**src/rtl/imm_gen_pipe_pkg.sv**
```systemverilog
// Shared definitions for the immediate-generation pipeline stage:
// opcode constants, format codes, buffer states and XLEN legality check.
package imm_gen_pipe_pkg;

  localparam logic [6:0] OP_LOAD   = 7'b0000011;
  localparam logic [6:0] OP_IMM    = 7'b0010011;
  localparam logic [6:0] OP_JALR   = 7'b1100111;
  localparam logic [6:0] OP_IMM_32 = 7'b0011011;
  localparam logic [6:0] OP_STORE  = 7'b0100011;
  localparam logic [6:0] OP_BRANCH = 7'b1100011;
  localparam logic [6:0] OP_LUI    = 7'b0110111;
  localparam logic [6:0] OP_AUIPC  = 7'b0010111;
  localparam logic [6:0] OP_JAL    = 7'b1101111;
  localparam logic [6:0] OP_SYSTEM = 7'b1110011;
  localparam logic [6:0] OP_OP     = 7'b0110011;
  localparam logic [6:0] OP_OP_32  = 7'b0111011;
  localparam logic [6:0] OP_FENCE  = 7'b0001111;

  typedef enum logic [2:0] {
    FMT_R    = 3'd0,
    FMT_I    = 3'd1,
    FMT_S    = 3'd2,
    FMT_B    = 3'd3,
    FMT_U    = 3'd4,
    FMT_J    = 3'd5,
    FMT_Z    = 3'd6,
    FMT_NONE = 3'd7
  } fmt_t;

  typedef enum logic [1:0] {
    ST_EMPTY = 2'd0,
    ST_ONE   = 2'd1,
    ST_TWO   = 2'd2
  } buf_state_t;

  function automatic bit xlen_ok(int xlen);
    return (xlen == 32) || (xlen == 64);
  endfunction

endpackage

```
**src/rtl/imm_gen_pipe_decode.sv**
```systemverilog
// Combinational RV32I/RV64I immediate decoder.
// All formats are built as 32-bit values, then sign-extended to XLEN.
module imm_decode
  import imm_gen_pipe_pkg::*;
#(
  parameter int XLEN   = 32,
  parameter int EN_CSR = 1
) (
  input  logic [31:0]     instr,
  output logic [XLEN-1:0] imm,
  output fmt_t            fmt,
  output logic            illegal
);

  localparam bit RV64 = (XLEN == 64);
  localparam bit CSR  = (EN_CSR != 0);

  logic [6:0]  op;
  logic [2:0]  f3;
  logic        is_sh;
  logic        s;
  logic [31:0] v;

  assign op    = instr[6:0];
  assign f3    = instr[14:12];
  assign is_sh = (f3 == 3'b001) || (f3 == 3'b101);
  assign s     = instr[31];

  always_comb begin
    v       = '0;
    fmt     = FMT_NONE;
    illegal = 1'b0;
    unique case (1'b1)
      (op == OP_LOAD),
      (op == OP_JALR): begin
        fmt = FMT_I;
        v   = {{20{s}}, instr[31:20]};
      end
      (op == OP_IMM): begin
        fmt = FMT_I;
        if (is_sh)
          v = RV64 ? {26'b0, instr[25:20]}
                   : {27'b0, instr[24:20]};
        else
          v = {{20{s}}, instr[31:20]};
      end
      (RV64 && (op == OP_IMM_32)): begin
        fmt = FMT_I;
        if (is_sh)
          v = {27'b0, instr[24:20]};
        else
          v = {{20{s}}, instr[31:20]};
      end
      (op == OP_STORE): begin
        fmt = FMT_S;
        v   = {{20{s}}, instr[31:25], instr[11:7]};
      end
      (op == OP_BRANCH): begin
        fmt = FMT_B;
        v   = {{19{s}}, s, instr[7],
               instr[30:25], instr[11:8], 1'b0};
      end
      (op == OP_LUI),
      (op == OP_AUIPC): begin
        fmt = FMT_U;
        v   = {instr[31:12], 12'b0};
      end
      (op == OP_JAL): begin
        fmt = FMT_J;
        v   = {{11{s}}, s, instr[19:12],
               instr[20], instr[30:21], 1'b0};
      end
      (op == OP_SYSTEM): begin
        if (CSR && (f3 != 3'b000)) begin
          fmt = FMT_Z;
          v   = {27'b0, instr[19:15]};
        end
      end
      (op == OP_OP),
      (RV64 && (op == OP_OP_32)): begin
        fmt = FMT_R;
      end
      (op == OP_FENCE): begin
        fmt = FMT_NONE;
      end
      default: begin
        illegal = 1'b1;
      end
    endcase
  end

  // Zero-extended fields keep bit 31 clear, so one sign extension fits all.
  assign imm = XLEN'($signed(v));

endmodule

```
**src/rtl/imm_gen_pipe.sv**
```systemverilog
// Immediate-generation stage: decoder in front of a 2-entry
// output/skid buffer with valid/ready handshakes on both sides.
module imm_gen_pipe
  import imm_gen_pipe_pkg::*;
#(
  parameter int XLEN   = 32,
  parameter int EN_CSR = 1
) (
  input  logic            clk,
  input  logic            rst,
  input  logic            in_valid,
  output logic            in_ready,
  input  logic [31:0]     in_instr,
  output logic            out_valid,
  input  logic            out_ready,
  output logic [XLEN-1:0] out_imm,
  output logic [2:0]      out_fmt,
  output logic            out_illegal,
  output logic [15:0]     illegal_cnt
);

  if (!xlen_ok(XLEN)) begin : g_bad_xlen
    $error("imm_gen_pipe: XLEN must be 32 or 64");
  end

  logic [XLEN-1:0] d_imm;
  fmt_t            d_fmt;
  logic            d_ill;

  imm_decode #(
    .XLEN   (XLEN),
    .EN_CSR (EN_CSR)
  ) u_dec (
    .instr   (in_instr),
    .imm     (d_imm),
    .fmt     (d_fmt),
    .illegal (d_ill)
  );

  buf_state_t state_q, state_d;
  logic       acc, drn;
  logic       load_out, load_skid, promote;

  logic [XLEN-1:0] skid_imm;
  fmt_t            skid_fmt;
  logic            skid_ill;

  // Ready depends only on registered state: no out_ready->in_ready path.
  assign in_ready  = (state_q != ST_TWO);
  assign out_valid = (state_q != ST_EMPTY);
  assign acc       = in_valid && in_ready;
  assign drn       = out_valid && out_ready;

  always_ff @(posedge clk or posedge rst) begin
    if (rst) state_q <= ST_EMPTY;
    else     state_q <= state_d;
  end

  always_comb begin
    state_d   = state_q;
    load_out  = 1'b0;
    load_skid = 1'b0;
    promote   = 1'b0;
    unique case (state_q)
      ST_EMPTY: begin
        if (acc) begin
          load_out = 1'b1;
          state_d  = ST_ONE;
        end
      end
      ST_ONE: begin
        if (acc && drn) begin
          load_out = 1'b1;
        end else if (acc) begin
          load_skid = 1'b1;
          state_d   = ST_TWO;
        end else if (drn) begin
          state_d = ST_EMPTY;
        end
      end
      ST_TWO: begin
        if (drn) begin
          promote = 1'b1;
          state_d = ST_ONE;
        end
      end
      default: begin
        state_d = ST_EMPTY;
      end
    endcase
  end

  always_ff @(posedge clk or posedge rst) begin
    if (rst) begin
      out_imm     <= '0;
      out_fmt     <= FMT_NONE;
      out_illegal <= 1'b0;
    end else if (load_out) begin
      out_imm     <= d_imm;
      out_fmt     <= d_fmt;
      out_illegal <= d_ill;
    end else if (promote) begin
      out_imm     <= skid_imm;
      out_fmt     <= skid_fmt;
      out_illegal <= skid_ill;
    end
  end

  always_ff @(posedge clk or posedge rst) begin
    if (rst) begin
      skid_imm <= '0;
      skid_fmt <= FMT_NONE;
      skid_ill <= 1'b0;
    end else if (load_skid) begin
      skid_imm <= d_imm;
      skid_fmt <= d_fmt;
      skid_ill <= d_ill;
    end
  end

  always_ff @(posedge clk or posedge rst) begin
    if (rst)
      illegal_cnt <= '0;
    else if (acc && d_ill && (illegal_cnt != 16'hFFFF))
      illegal_cnt <= illegal_cnt + 16'd1;
  end

endmodule

```
**config.mk**
```make
export PLATFORM = ihp-sg13g2
export DESIGN_NAME = imm_gen_pipe
export DESIGN_NICKNAME = d
export VERILOG_FILES = /design/src/rtl/imm_gen_pipe_pkg.sv /design/src/rtl/imm_gen_pipe_decode.sv /design/src/rtl/imm_gen_pipe.sv
export SDC_FILE = /design/constraint.sdc
export NUM_CORES = 1
export LEC_CHECK = 0
export BUFFER_PORTS_ARGS = -buffer_cell sg13g2_buf_2
export CAP_MARGIN = 0
export CORE_UTILIZATION = 56
export CTS_CLUSTER_DIAMETER = 150
export DETAILED_ROUTE_END_ITERATION = 12
export PLACE_DENSITY = 0.82
export SYNTH_ARGS = -nofsm -noshare
export SYNTH_HDL_FRONTEND = slang
export SYNTH_HIERARCHICAL = 1
export SYNTH_SLANG_ARGS = --single-unit
```
**constraint.sdc**
```tcl
create_clock -name clk -period 2.1 [get_ports clk]
set_input_delay 0.105 -clock clk [delete_from_list [all_inputs] [get_ports clk]]
set_output_delay 0.105 -clock clk [all_outputs]
set_load 0.01 [all_outputs]
```
==> Yosys cells after proc, flatten, opt, wreduce, memory -nomap -nowiden <==
Index checks and enable logic that the tools add are counted.
{ "word_totals": {"ff_bits": 90, "latch_bits": 0, "ramBits": 0, "mem_bits_ro": 0, "inputBits": 36, "out_inout_bits": 54, "mem_count": 0} }
{ "op_classes": {"addsub": 1, "n_mul": 0, "div_mod_pow": 0, "n_lt_le_gt_ge": 0, "n_eq_ne": 21, "shift": 0, "n_mux": 25, "bitwise_logic": 0, "reduce_logical": 15} }
{ "ops": {"columns": ["op", "n"], "rows": [
  ["$pmux W32 S7", 1],
  ["$mux W32", 3],
  ["$eq A7 B7 Y1 const B", 4],
  ["$eq A7 B6 Y1 const B", 3],
  ["$pmux W3 S7", 1],
  ["$add A16 B1 Y16 const B", 1],
  ["$ne A16 B16 Y1 const B", 1],
  ["$eq A7 B5 Y1 const B", 2],
  ["$reduce_or A11 Y1", 1],
  ["$mux W1", 10],
  ["$mux W2", 5],
  ["$ne A2 B2 Y1 const B", 4],
  ["$eq A7 B2 Y1 const B", 1],
  ["$eq A7 B4 Y1 const B", 1],
  ["$mux W3", 2],
  ["$pmux W2 S3", 1],
  ["$logic_and A1 B1 Y1", 5],
  ["$mux W5", 1],
  ["$reduce_and A4 Y1", 1],
  ["$reduce_bool A2 Y1", 2],
  ["$reduce_or A2 Y1", 2],
  ["$eq A3 B1 Y1 const B", 1],
  ["$eq A3 B3 Y1 const B", 1],
  ["$ne A3 B3 Y1 const B", 1],
  ["7 further kinds", 7]
]} }

==> Logic depth before layout (Yosys ltp) <==
Gate-level depths: netlist of run 1.
{ "depth": {"ltp_word": 6, "ltp_mapped": 10, "mapped_depth_nobuf": 8} }

==> By module <==
The synthesis of run 1 kept the hierarchy.
{ "modules_own_cells": {"columns": ["module", "n_inst", "cells_each", "area_per_inst_um2", "seq_area_each_um2"], "rows": [
  ["imm_gen_pipe", 1, 298, 7306.6, 4409.0],
  ["imm_decode", 1, 114, 1208.2, 0.0]
]} }

==> Worst setup path before layout of run 1 <==
Ideal clock, no wire load.
{ "synth_path": {"path_type": "input to register", "start": "input port in_instr[6]", "end": "register illegal_cnt[14]", "arrival_ps": 1152, "t_required_ps": 1978, "path_slack_ps": 826, "path_stages": 10, "cell_sequence": "buf_1 -> nand2b_1 -> o21ai_1 -> a22oi_1 -> nand2b_1 -> and2_1 -> nand3_1 -> buf_4 -> nor3_1 -> mux2_1"} }
{ "synth_between": {"elab_chain_cells": 5, "word_cells_on_any_way": 15} }
{ "synth_rtl": {"columns": ["item", "line_no", "text"], "rows": [
  ["from (decl)", "imm_gen_pipe.sv:13", "input logic [31:0] in_instr,"],
  ["$eq A7 B4 Y1, or another cell as far along", "imm_gen_pipe_decode.sv:83", "(op == OP_FENCE): begin"],
  ["$reduce_or A11 Y1 (no source line) (*)", null, null],
  ["$mux W1 (*)", "imm_gen_pipe_decode.sv:33", "unique case (1'b1)"],
  ["net d_ill", "imm_gen_pipe.sv:28", "logic d_ill;"],
  ["$logic_and A1 B1 Y1 (*) (2 in series)", "imm_gen_pipe.sv:124", "else if (acc && d_ill && (illegal_cnt != 16'hFFFF))"],
  ["to (signal assigned)", "imm_gen_pipe.sv:125", "illegal_cnt <= illegal_cnt + 16'd1;"],
  ["to (decl)", "imm_gen_pipe.sv:19", "output logic [15:0] illegal_cnt"]
]} }
Mark *: on every way through the listed nets, which the timed path passes. The rest lies on a longest branch.
A chain may end at the register's enable or synchronous reset.

==> Final worst setup path of run 1 <==
{ "layout_path": {"start": "register state_q[0]", "end": "register skid_imm[2]"} }
{ "layout_between": {"elab_chain_cells": 5, "word_cells_on_any_way": 9} }
{ "layout_rtl": {"columns": ["item", "line_no", "text"], "rows": [
  ["from (decl)", "imm_gen_pipe.sv:40", "buf_state_t state_q, state_d;"],
  ["from (signal assigned)", "imm_gen_pipe.sv:56", "else state_q <= state_d;"],
  ["$ne A2 B2 Y1 / $reduce_bool A2 Y1 (equally long branches)", "imm_gen_pipe.sv:49, imm_gen_pipe.sv:50", null],
  ["$logic_and A1 B1 Y1, on equally long branches", "imm_gen_pipe.sv:51, imm_gen_pipe.sv:52", null],
  ["$mux W1 / $logic_and A1 B1 Y1 (equally long branches)", "imm_gen_pipe.sv:74, imm_gen_pipe.sv:72", null],
  ["$mux W1", "imm_gen_pipe.sv:72", "if (acc && drn) begin"],
  ["$mux W1 (*)", "imm_gen_pipe.sv:64", "unique case (state_q)"],
  ["to (signal assigned)", "imm_gen_pipe.sv:115", "skid_imm <= d_imm;"],
  ["to (decl)", "imm_gen_pipe.sv:44", "logic [XLEN-1:0] skid_imm;"]
]} }
Every way passes the cells marked *; elsewhere a longest branch is shown, timed or not.

==> results of run 1 <==
==> sequential cells by signal, indices dropped and copies added, names as in the netlist <==
register / cells
out_illegal: 1
skid_imm: 32
state_q: 2
out_imm: 32
skid_fmt: 3
skid_ill: 1
out_fmt: 3
illegal_cnt: 16
==> power by group <==
group	internal, µW	total (µW)	switching [µW]
sequential	2550	2650	100
combinational	307	587	280
clock	583	1010	424
total	3440	4250	804
==> cells in the mapped netlist <==
master,number
sg13g2_a21o_1,22
sg13g2_a21oi_2,2
sg13g2_nand3b_1,3
sg13g2_buf_1,2
sg13g2_buf_2,9
sg13g2_xor2_1,3
sg13g2_or2_2,1
sg13g2_nand4_1,8
sg13g2_nor4_2,6
sg13g2_nor3_1,7
sg13g2_nor2_1,13
sg13g2_o21ai_1,20
sg13g2_nor4_1,4
sg13g2_nand2_2,1
sg13g2_nor2b_1,8
sg13g2_nand3_1,6
sg13g2_or2_1,2
sg13g2_buf_8,4
sg13g2_xnor2_1,4
sg13g2_nor3_2,3
sg13g2_a21oi_1,13
sg13g2_buf_4,6
sg13g2_a22oi_1,6
sg13g2_inv_1,21
sg13g2_mux2_1,104
sg13g2_and2_1,10
sg13g2_nand2b_1,11
sg13g2_dfrbpq_1,90
sg13g2_nand2_1,20
sg13g2_and4_1,3
==> layer usage <==
| layer | up-vias | track usage |
|---|---|---|
| Metal5 | - | 0 |
| Metal4 | 2 | 0 |
| Metal3 | 85 | 0.130 |
| Metal2 | 1641 | 0.230 |
| Metal1 | 1793 | - |
==> cell families (layout without fill, tap and decap cells) <==
group | count (synthesis) | after routing | share of synthesized area
AND/OR/NAND/NOR | 106 | 106 | 0.124
multiplexers | 104 | 104 | 0.222
flip-flops | 90 | 90 | 0.518
AO/OA/AOI/OAI | 63 | 63 | 0.0790
buffers and inverters | 42 | 173 | 0.0460
XOR/XNOR | 7 | 7 | 0.0119
==> stage by stage <==
stage,utilization,setup WS [ns],cell area [µm²]
5_1_grt,0.658,0.581,9780
4_1_cts,0.657,0.673,9770
3_3_place_gp,0.627,0.527,9320
3_5_place_dp,0.627,0.460,9320
2_1_floorplan,-,0.232,8510
6_report,0.658,0.683,9780
==> final cells by class <==
class,count,area share
Clock buffer,17,0.0401
Clock inverter,6,0.00334
Inverter,21,0.0117
Multi-Input combinational cell,280,0.380
Sequential cell,90,0.451
Timing Repair Buffer,129,0.114
==> worst max-delay path: stages, from the launching register on <==
cell             delay, ns
sg13g2_dfrbpq_1       0.21
sg13g2_nor2b_1        0.18
sg13g2_and2_1         0.25
sg13g2_buf_2          0.19
sg13g2_buf_1          0.25
sg13g2_mux2_1         0.22
==> path summary, 6_finish.rpt <==
check,startpoint,endpoint,slack (ns),cells past startpoint
worst min register to register,skid_fmt[2],skid_fmt[2],0.29,2
worst max-delay path,state_q[0],skid_imm[2],0.68,5
max in group asynchronous,rst,out_imm[14],1.33,5
worst max register to register,state_q[0],skid_imm[2],0.68,5
worst min-delay path,in_instr[26],skid_imm[6],0.05,3
min in group asynchronous,rst,skid_imm[4],0.06,2
==> reports/results.md, run 1 <==
## Logic synthesis
- post-synth design cell area: 0.00851 mm²
- number of warning messages in the yosys log: 4
- Seq/Total Area, Yosys: 0.518
- Synthesized Nets: 448
- leading cell types by total area after synthesis: sg13g2_dfrbpq_1 (52%), sg13g2_mux2_1 (22%), sg13g2_a21o_1 (3.3%)
- post-synth top area cell: sg13g2_dfrbpq_1
- Gate Count Post-Synth: 412
- number of synthesized register bits: 90
- synthesized area per cell: 20.7 µm²
- synth unique cells: 30
- top cell type's share of synthesized area: 0.518

## Drt
- total DRC errors in the routed layout: 0
- Detail Route Antenna Nets: 0
- number of vias per cell: 6.48
- routed wirelength normalized by instance count: 29.0 µm
- vias after detailed routing: 3,521
- max layer used: Metal5
- total wirelength of the detailed-routed design: 15,700 µm
- Metal2 Routed Length: 8640 µm
- Pre-antenna DRT Iters: 4
- routed length on Metal3: 6740 µm
- number of DRC markers after the initial detailed-route iteration: 205
- Metal4 wire len: 354 µm

## Worst setup path
- crit path max fanout: 8
- CP Launch Type: register
- nature of the critical path endpoint: register
- arrival time of data at the critical path endpoint: 1.63 ns
- startpoint-to-endpoint class of the critical path: register to register
- Critical Path RT: 2.32 ns

## STA
- number of setup violations in the final report: 0
- worst rel slew slack: 0.859
- Setup TNS Final: 0 ns
- Hold Slack: 0.0459 ns
- RSZ-0062 raised after global routing: no
- endpoints failing hold: 0
- shortest period the worst path allows: 1.42 ns
- top achievable clock speed: 706 MHz
- final count of pins violating max slew: 0
- max-fanout violation count: 1
- crit share post-route: 0.675
- worst clock skew: 0.00380 ns
- Least-Margin Pin Slew: 0.353 ns

## Final layout
- footprint of the flip-flops and latches: 0.00441 mm²
- proportion of layout cells with a drive suffix above 1: 0.223
- final cell count without fillers: 543
- Filler Cells Inserted: 699
- total area of multi-input combinational cells: 0.00371 mm²
- most frequent cells in the layout: sg13g2_mux2_1 (104), sg13g2_buf_2 (91), sg13g2_dfrbpq_1 (90)
- n_diodes: 0
- number of nets in the layout: 575
- synthesis-to-finish area growth: 14.9%
- most common cell after layout, fill and taps aside: sg13g2_mux2_1

## CTS
- Sinks on Clock Net: 90
- number of buffers added by the clock tree synthesis step: 17
- maximum clock path buffer count: 2
- Resize count post-CTS: 0
- H-tree levels: 4
- number of buffers inserted for hold repair after clock tree synthesis: 1
- clock latency on the worst-skew pair: 0.34 ns
- buffer type at the clock tree root: sg13g2_buf_4
- Clk pin slew, worst setup/hold paths: 0.04 ns
- post-CTS setup buffer count: 0
- clock tree from TritonCTS: done

## Status
- violated checks: fanout limit
- status: finished with violations

## Floorplan
- placeable core area: 0.0149 mm²
- row cnt: 32
- Die X-Extent: 158 µm
- initial core utilization: 0.573
- number of well-tap cells placed: 0
- floorplan die area: 0.0251 mm²
- boundary pin count: 90
- die span in y: 158 µm

## Global route
- global-route wire length before repair: 24,600 µm
- antenna violations before repair: 0
- maximum number of pins on one net before global-route repair: 17
- overflow left after global routing: 0
- global routing usage summed across all routing layers: 0.0874
- number of global-route vias before repair: 3,700

## Placed design
- dpl cells: 518
- final HPWL from detailed placement: 12,400 µm
- number of port buffers: 89
- RD Place Congestion: 0.513

## Power
- leakage power figure: 0.382 µW
- Cell Pwr Density: 434 mW/mm²
- VDD IR max: 7.67 mV
- total power consumption of the routed design: 4250 µW

## Flow run
- max_cap viols: 0

## Min path
- worst hold-check path type: input pin to register

(Power assumes the default switching activity.)
==> run 2, diff against run 1 <==
--- a/config.mk
+++ b/config.mk
@@ -5,12 +5,13 @@
 export SDC_FILE = /design/constraint.sdc
 export NUM_CORES = 1
 export LEC_CHECK = 0
+export ABC_AREA = 1
 export BUFFER_PORTS_ARGS = -buffer_cell sg13g2_buf_2
 export CAP_MARGIN = 0
 export CORE_UTILIZATION = 56
 export CTS_CLUSTER_DIAMETER = 150
 export DETAILED_ROUTE_END_ITERATION = 12
-export PLACE_DENSITY = 0.82
+export PLACE_DENSITY = 0.81
 export SYNTH_ARGS = -nofsm -noshare
 export SYNTH_HDL_FRONTEND = slang
 export SYNTH_HIERARCHICAL = 1
==> constraint.sdc (replaced) <==
create_clock -name clk -period 1.35 [get_ports clk]
set_input_delay 0.0675 -clock clk [delete_from_list [all_inputs] [get_ports clk]]
set_output_delay 0.0675 -clock clk [all_outputs]
set_load 0.01 [all_outputs]
==> run 2 against run 1 <==
Against the previous run: the run ends with fanout limit, setup timing unresolved; core utilization up 7.0 points; first-iteration DRC count up 69%; via count up 37%; setup slack worse by 0.85 ns; non-clock buffer count up 97; area after synthesis up 0.70%; final cell count up 52%; sequential power up 61%; power up 73%; critical path depth up 6; cell area up 11%; critical path type unchanged.
==> reports/results.md, run 2 <==
## Drt
- routed wirelength normalized by instance count: 23.1 µm
- number of DRC markers after the initial detailed-route iteration: 347
- Pre-antenna DRT Iters: 5
- total wirelength of the detailed-routed design: 19,000 µm
- number of vias per cell: 5.87
- total DRC errors in the routed layout: 0
- Detail Route Antenna Nets: 0
- vias after detailed routing: 4,834

## Worst setup path
- Crit-path slowest cell: sg13g2_dfrbpq_2
- CP Launch Type: register
- worst-path cell chain: nand2_2, nor3_2, nand4_1, nor3_2, nand3_1, nor3_2, nand3_1, buf_2, buf_8, nand3_1, nand2_1
- arrival time of data at the critical path endpoint: 1.73 ns
- largest stage delay on the critical path: 0.19 ns
- Critical Path RT: 1.56 ns
- reg-to-reg setup timing slack: -0.17 ns
- nature of the critical path endpoint: register
- startpoint-to-endpoint class of the critical path: register to register
- crit path max fanout: 3

## Global route
- global-route wire length before repair: 29,500 µm
- number of global-route vias before repair: 4,735
- maximum number of pins on one net before global-route repair: 17
- global routing usage summed across all routing layers: 0.0985
- antenna violations before repair: 0
- overflow left after global routing: 0

## STA
- worst rel slew slack: 0.893
- top achievable clock speed: 659 MHz
- shortest period the worst path allows: 1.52 ns
- RSZ-0062 raised after global routing: yes
- crit share post-route: 1.12
- number of setup violations in the final report: 17
- Hold Slack: 0.0325 ns
- Least-Margin Pin Slew: 0.267 ns
- max-fanout violation count: 1
- worst clock skew: 0.00694 ns
- endpoints failing hold: 0
- final count of pins violating max slew: 0
- worst path setup slack after routing: -0.167 ns

## Final layout
- utilization after layout: 0.728
- number of nets in the layout: 846
- proportion of layout cells with a drive suffix above 1: 0.238
- most common cell after layout, fill and taps aside: sg13g2_buf_1
- n_diodes: 0
- most frequent cells in the layout: sg13g2_buf_1 (116), sg13g2_o21ai_1 (113), sg13g2_buf_2 (106)
- largest registers: out_imm x32, skid_imm x32, illegal_cnt x16
- final std cell area, no fill: 0.0109 mm²
- synthesis-to-finish area growth: 26.6%

## Logic synthesis
- Synthesized Nets: 628
- most used standard cell by instance count after synthesis: sg13g2_o21ai_1
- post-synth top area cell: sg13g2_dfrbpq_1
- Seq/Total Area, Yosys: 0.514
- leading register cell type out of synthesis: sg13g2_dfrbpq_1
- synth unique cells: 25
- leading cell types by total area after synthesis: sg13g2_dfrbpq_1 (51%), sg13g2_o21ai_1 (12%), sg13g2_nand2_1 (8.0%)
- Gate Count Post-Synth: 592
- Commonest cells post-synth: sg13g2_o21ai_1 (113), sg13g2_inv_1 (100), sg13g2_nand2_1 (94), sg13g2_dfrbpq_1 (90), sg13g2_nand2_2 (37)
- synthesized area per cell: 14.5 µm²
- number of warning messages in the yosys log: 4
- post-synth design cell area: 0.00857 mm²
- top cell type's share of synthesized area: 0.514
- number of synthesized register bits: 90

## Power
- Cell Pwr Density: 675 mW/mm²
- leakage power figure: 0.331 µW
- total power consumption of the routed design: 7330 µW
- VDD IR max: 12.8 mV

## CTS
- H-tree levels: 4
- maximum clock path buffer count: 2
- buffer type at the clock tree root: sg13g2_buf_4
- Clk pin slew, worst setup/hold paths: 0.04 ns
- clock tree from TritonCTS: done
- number of buffers added by the clock tree synthesis step: 17
- clock latency on the worst-skew pair: 0.34 ns
- Sinks on Clock Net: 90

## Floorplan
- die span in y: 159 µm
- floorplan die area: 0.0252 mm²
- placeable core area: 0.0149 mm²
- row cnt: 32
- initial core utilization: 0.575
- number of well-tap cells placed: 0
- boundary pin count: 90
- Die X-Extent: 159 µm

## Placed design
- final HPWL from detailed placement: 14,500 µm
- RD Place Congestion: 0.537
- post-placement cell area: 0.0101 mm²
- number of port buffers: 89

## Status
- violated checks: fanout limit, setup timing
- status: finished with violations

## Min path
- worst hold-check path type: input pin to register

## Flow run
- max_cap viols: 0

## run 2: cell count changes after synthesis, moves of 23 or more
cell / previous run / this run
sg13g2_a21oi_1: 13 / 36
sg13g2_inv_1: 21 / 100
sg13g2_mux2_1: 104 / 3
sg13g2_nand2_1: 20 / 94
sg13g2_nand2_2: 1 / 37
sg13g2_o21ai_1: 20 / 113
## run 2: power breakdown
part | internal [µW] | total [µW] | switching (µW)
logic | 609 | 1370 | 757
registers | 4140 | 4270 | 125
clock network | 982 | 1700 | 719
## run 2: metrics by stage
step	setup slack, ns	setup TNS [ns]	instances
2_1_floorplan	-0.280	-3.82	592
3_3_place_gp	-0.0230	-0.108	763
3_5_place_dp	-0.107	-1.39	763
4_1_cts	-0.100	-1.18	808
5_1_grt	-0.316	-4.79	823
6_report	-0.167	-2.36	823
## run 2: layout make-up
| type | instances | area [µm²] |
|---|---|---|
| Clock buffer | 26 | 457 |
| Clock inverter | 6 | 32.7 |
| Fill cell | 675 | 4060 |
| Inverter | 104 | 584 |
| Multi-Input combinational cell | 371 | 3380 |
| Sequential cell | 90 | 4410 |
| Timing Repair Buffer | 226 | 1980 |
## run 2: critical path: cells and delay by family (launching register included)
kind | cells | cell delay (ns)
DFF | 1 | 0.19
and+or+nand+nor | 9 | 0.97
buffers and inverters | 2 | 0.24
## run 2: repair_timing
action / in CTS / in global routing
pin swaps: 8 / 7
gates cloned: 0 / 0
endpoints found under the hold margin: 2 / 0
gates resized for setup: 4 / 12
setup buffers: 11 / 15
endpoints found under the setup margin: 15 / 19
hold buffers: 2 / 0
## run 2: cells by family (layout without fill, tap and decap cells)
kind of cell,count (synthesis),after routing,synth area share
xor gates and xnor gates,7,7,0.0118
AOI/OAI and AO/OA,157,157,0.168
buffers and inverters,131,362,0.0952
DFF,90,90,0.514
muxes,3,3,0.00635
and+or+nand+nor,204,204,0.204
## run 2: worst paths after layout
path | startpoint | end | cells after the start
max | illegal_cnt[1] | illegal_cnt[11] | 11
min | in_instr[27] | skid_imm[7] | 4
max reg2reg | illegal_cnt[1] | illegal_cnt[11] | 11
min reg2reg | skid_imm[28] | skid_imm[28] | 2
max in group asynchronous | rst | illegal_cnt[6] | 4
min in group asynchronous | rst | out_imm[30] | 3
## run 2: routing by layer
metal   track usage  share of wire  up-vias  wire (µm)
Metal1            -              -     2413          -
Metal2        0.270           0.55     2205      10400
Metal3        0.137           0.39      212       7460
Metal4      0.00374          0.058        4       1100
Metal5            0         0.0015        -         29
==> run 3, diff against run 2 <==
--- a/config.mk
+++ b/config.mk
@@ -8,11 +8,12 @@
 export ABC_AREA = 1
 export BUFFER_PORTS_ARGS = -buffer_cell sg13g2_buf_2
 export CAP_MARGIN = 0
-export CORE_UTILIZATION = 56
+export CORE_UTILIZATION = 57
+export CTS_BUF_LIST = sg13g2_buf_2 sg13g2_buf_4 sg13g2_buf_8
 export CTS_CLUSTER_DIAMETER = 150
 export DETAILED_ROUTE_END_ITERATION = 12
-export PLACE_DENSITY = 0.81
+export PLACE_DENSITY = 0.83
 export SYNTH_ARGS = -nofsm -noshare
 export SYNTH_HDL_FRONTEND = slang
-export SYNTH_HIERARCHICAL = 1
 export SYNTH_SLANG_ARGS = --single-unit
+export TNS_END_PERCENT = 30
==> run 3 against run 2 <==
Against the previous run: largest cell class unchanged; clock-buffer cell count down 9; the run still ends with fanout limit, setup timing unresolved; wire length down 7.2%; first-iteration DRC count down 13%; area after synthesis down 5.0%.
==> reports/results.md, run 3 <==
## Status
- status: finished with violations
- violated checks: fanout limit, setup timing

## Global route
- maximum number of pins on one net before global-route repair: 17
- antenna violations before repair: 0
- global-route wire length before repair: 28,700 µm
- overflow left after global routing: 0
- number of global-route vias before repair: 4,483
- global routing usage summed across all routing layers: 0.104

## STA
- max-fanout violation count: 1
- worst clock skew: 0.00448 ns
- number of setup violations in the final report: 16
- Hold Slack: 0.0163 ns
- RSZ-0062 raised after global routing: yes
- crit share post-route: 1.10
- endpoints failing hold: 0
- final count of pins violating max slew: 0
- worst rel slew slack: 0.904
- Least-Margin Pin Slew: 0.239 ns
- worst path setup slack after routing: -0.134 ns
- shortest period the worst path allows: 1.48 ns
- top achievable clock speed: 674 MHz

## Logic synthesis
- number of synthesized register bits: 90
- Synthesized Nets: 560
- Seq/Total Area, Yosys: 0.541
- synth unique cells: 24
- most used standard cell by instance count after synthesis: sg13g2_dfrbpq_1
- post-synth top area cell: sg13g2_dfrbpq_1
- leading cell types by total area after synthesis: sg13g2_dfrbpq_1 (54%), sg13g2_o21ai_1 (6.7%), sg13g2_a21oi_1 (5.2%)
- top cell type's share of synthesized area: 0.541
- leading register cell type out of synthesis: sg13g2_dfrbpq_1
- Gate Count Post-Synth: 524
- post-synth design cell area: 0.00815 mm²
- Commonest cells post-synth: sg13g2_dfrbpq_1 (90), sg13g2_inv_1 (61), sg13g2_o21ai_1 (60), sg13g2_nor2_1 (49)
- number of warning messages in the yosys log: 1
- synthesized area per cell: 15.6 µm²

## Final layout
- number of nets in the layout: 763
- synthesis-to-finish area growth: 26.7%
- proportion of layout cells with a drive suffix above 1: 0.241
- final std cell area, no fill: 0.0103 mm²
- total area of multi-input combinational cells: 0.00321 mm²
- n_diodes: 0
- footprint of the flip-flops and latches: 0.00441 mm²
- most common cell after layout, fill and taps aside: sg13g2_buf_2
- most frequent cells in the layout: sg13g2_buf_2 (108), sg13g2_dfrbpq_1 (87), sg13g2_buf_1 (84)
- utilization after layout: 0.740
- largest registers: out_imm x32, skid_imm x32, illegal_cnt x16
- Filler Cells Inserted: 636
- final cell count without fillers: 731

## Min path
- worst hold-check path type: input pin to register
- number of stages on the worst hold path: 4
- start point of the worst hold path: in_valid

## Worst setup path
- CP Launch Type: register
- Reg2Reg Depth: 11
- startpoint-to-endpoint class of the critical path: register to register
- arrival time of data at the critical path endpoint: 1.70 ns
- most frequent cell on the critical path: sg13g2_nor3_2
- worst-path cell chain: nand2_2, nor3_2, nand4_1, nor3_2, nand4_1, nor3_2, nand3_1, buf_2, buf_8, nand3_1, nand2_2
- Crit-path slowest cell: sg13g2_dfrbpq_2
- largest stage delay on the critical path: 0.19 ns
- crit path max fanout: 8
- startpoint of the lowest-slack register-to-register path: illegal_cnt[1]
- Critical Path RT: 1.57 ns
- nature of the critical path endpoint: register
- reg-to-reg setup timing slack: -0.13 ns
- start point of the critical path: illegal_cnt[1]

## Power
- Combinational Power Share: 0.218
- cell internal power dissipation: 6450 µW
- leakage power figure: 0.297 µW
- fraction of power spent switching nets: 0.228
- Cell Pwr Density: 810 mW/mm²
- Clk network pwr share: 0.188
- net switching power: 1910 µW
- VDD IR max: 11.7 mV
- power share of the sequential group: 0.594

## Drt
- number of vias per cell: 5.96
- Detail Route Antenna Nets: 0
- total wirelength of the detailed-routed design: 17,600 µm
- Pre-antenna DRT Iters: 4
- number of DRC markers after the initial detailed-route iteration: 303
- Metal2 Routed Length: 9180 µm
- routed length on Metal3: 7440 µm
- total DRC errors in the routed layout: 0
- routed wirelength normalized by instance count: 24.1 µm
- vias after detailed routing: 4,359
- Metal4 wire len: 1030 µm

## Placed design
- final HPWL from detailed placement: 13,500 µm
- post-placement cell area: 0.00958 mm²
- number of port buffers: 89
- dpl cells: 689
- Worst Setup Slack post-DPL: -0.109 ns
- RD Place Congestion: 0.569

## CTS
- clock latency on the worst-skew pair: 0.34 ns
- Clk pin slew, worst setup/hold paths: 0.03 ns
- number of buffers added by the clock tree synthesis step: 17
- H-tree levels: 4
- clock tree from TritonCTS: done
- maximum clock path buffer count: 2
- Sinks on Clock Net: 90
- buffer type at the clock tree root: sg13g2_buf_4

## Floorplan
- floorplan die area: 0.0239 mm²
- die span in y: 155 µm
- row cnt: 31
- placeable core area: 0.0139 mm²
- number of well-tap cells placed: 0
- boundary pin count: 90
- initial core utilization: 0.584
- Die X-Extent: 155 µm

## Flow run
- max_cap viols: 0

run 3: worst paths after layout:
kind | end
max | illegal_cnt[9]
min | state_q[0]
max reg2reg | illegal_cnt[9]
min reg2reg | out_imm[1]
max in group asynchronous | out_imm[29]
min in group asynchronous | illegal_cnt[15]
run 3: logic make-up (layout without fill, tap and decap cells):
group / after synthesis / in the layout / synth area share
AOI/OAI and AO/OA: 144 / 144 / 0.168
xor gates and xnor gates: 11 / 11 / 0.0196
buffers and inverters: 90 / 297 / 0.0708
DFF: 90 / 90 / 0.541
muxes: 1 / 1 / 0.00223
and+or+nand+nor: 188 / 188 / 0.198
run 3: per-stage QoR:
step	total power [µW]	setup TNS, ns
after detailed placement	6730	-2.76
final	8360	-1.70
after CTS	8360	-1.20
after floorplan	5970	-4.40
after global routing	8740	-3.66
after global placement	6640	-0.317
run 3: per-layer routing:
layer,track usage,up-vias,share of wire
Metal2,0.270,1964,0.52
Metal5,0,-,0
Metal3,0.153,171,0.42
Metal1,-,2224,-
Metal4,0.00691,0,0.058
run 3: repair_timing:
| action | CTS | global route |
|---|---|---|
| hold buffers | 11 | 0 |
| hold endpoints to repair | 30 | 0 |
| setup endpoints to repair | 25 | 30 |
| gates resized for setup | 11 | 12 |
| pin swaps | 7 | 8 |
| setup buffers | 4 | 4 |
run 3: final cells by class:
class	instances	share of cell area
Sequential cell	90	0.428
Clock inverter	6	0.00316
Clock buffer	17	0.0380
Inverter	61	0.0327
Multi-Input combinational cell	344	0.311
Timing Repair Buffer	213	0.188
run 3: power groups by stage:
| stage | Clock, µW | Combinational (µW) | Sequential, µW |
|---|---|---|---|
| after floorplan | 0 | 964 | 5010 |
| after global placement | 0 | 1670 | 4970 |
| after detailed placement | 0 | 1740 | 4990 |
| after CTS | 1590 | 1810 | 4960 |
| after global routing | 1690 | 2030 | 5020 |
| final | 1570 | 1820 | 4960 |
run 3: critical path: cells and delay by family, from the launching register on:
kind	cells	cell delay [ns]
buffers and inverters	2	0.20
flip-flops	1	0.19
AND/OR/NAND/NOR	9	0.97
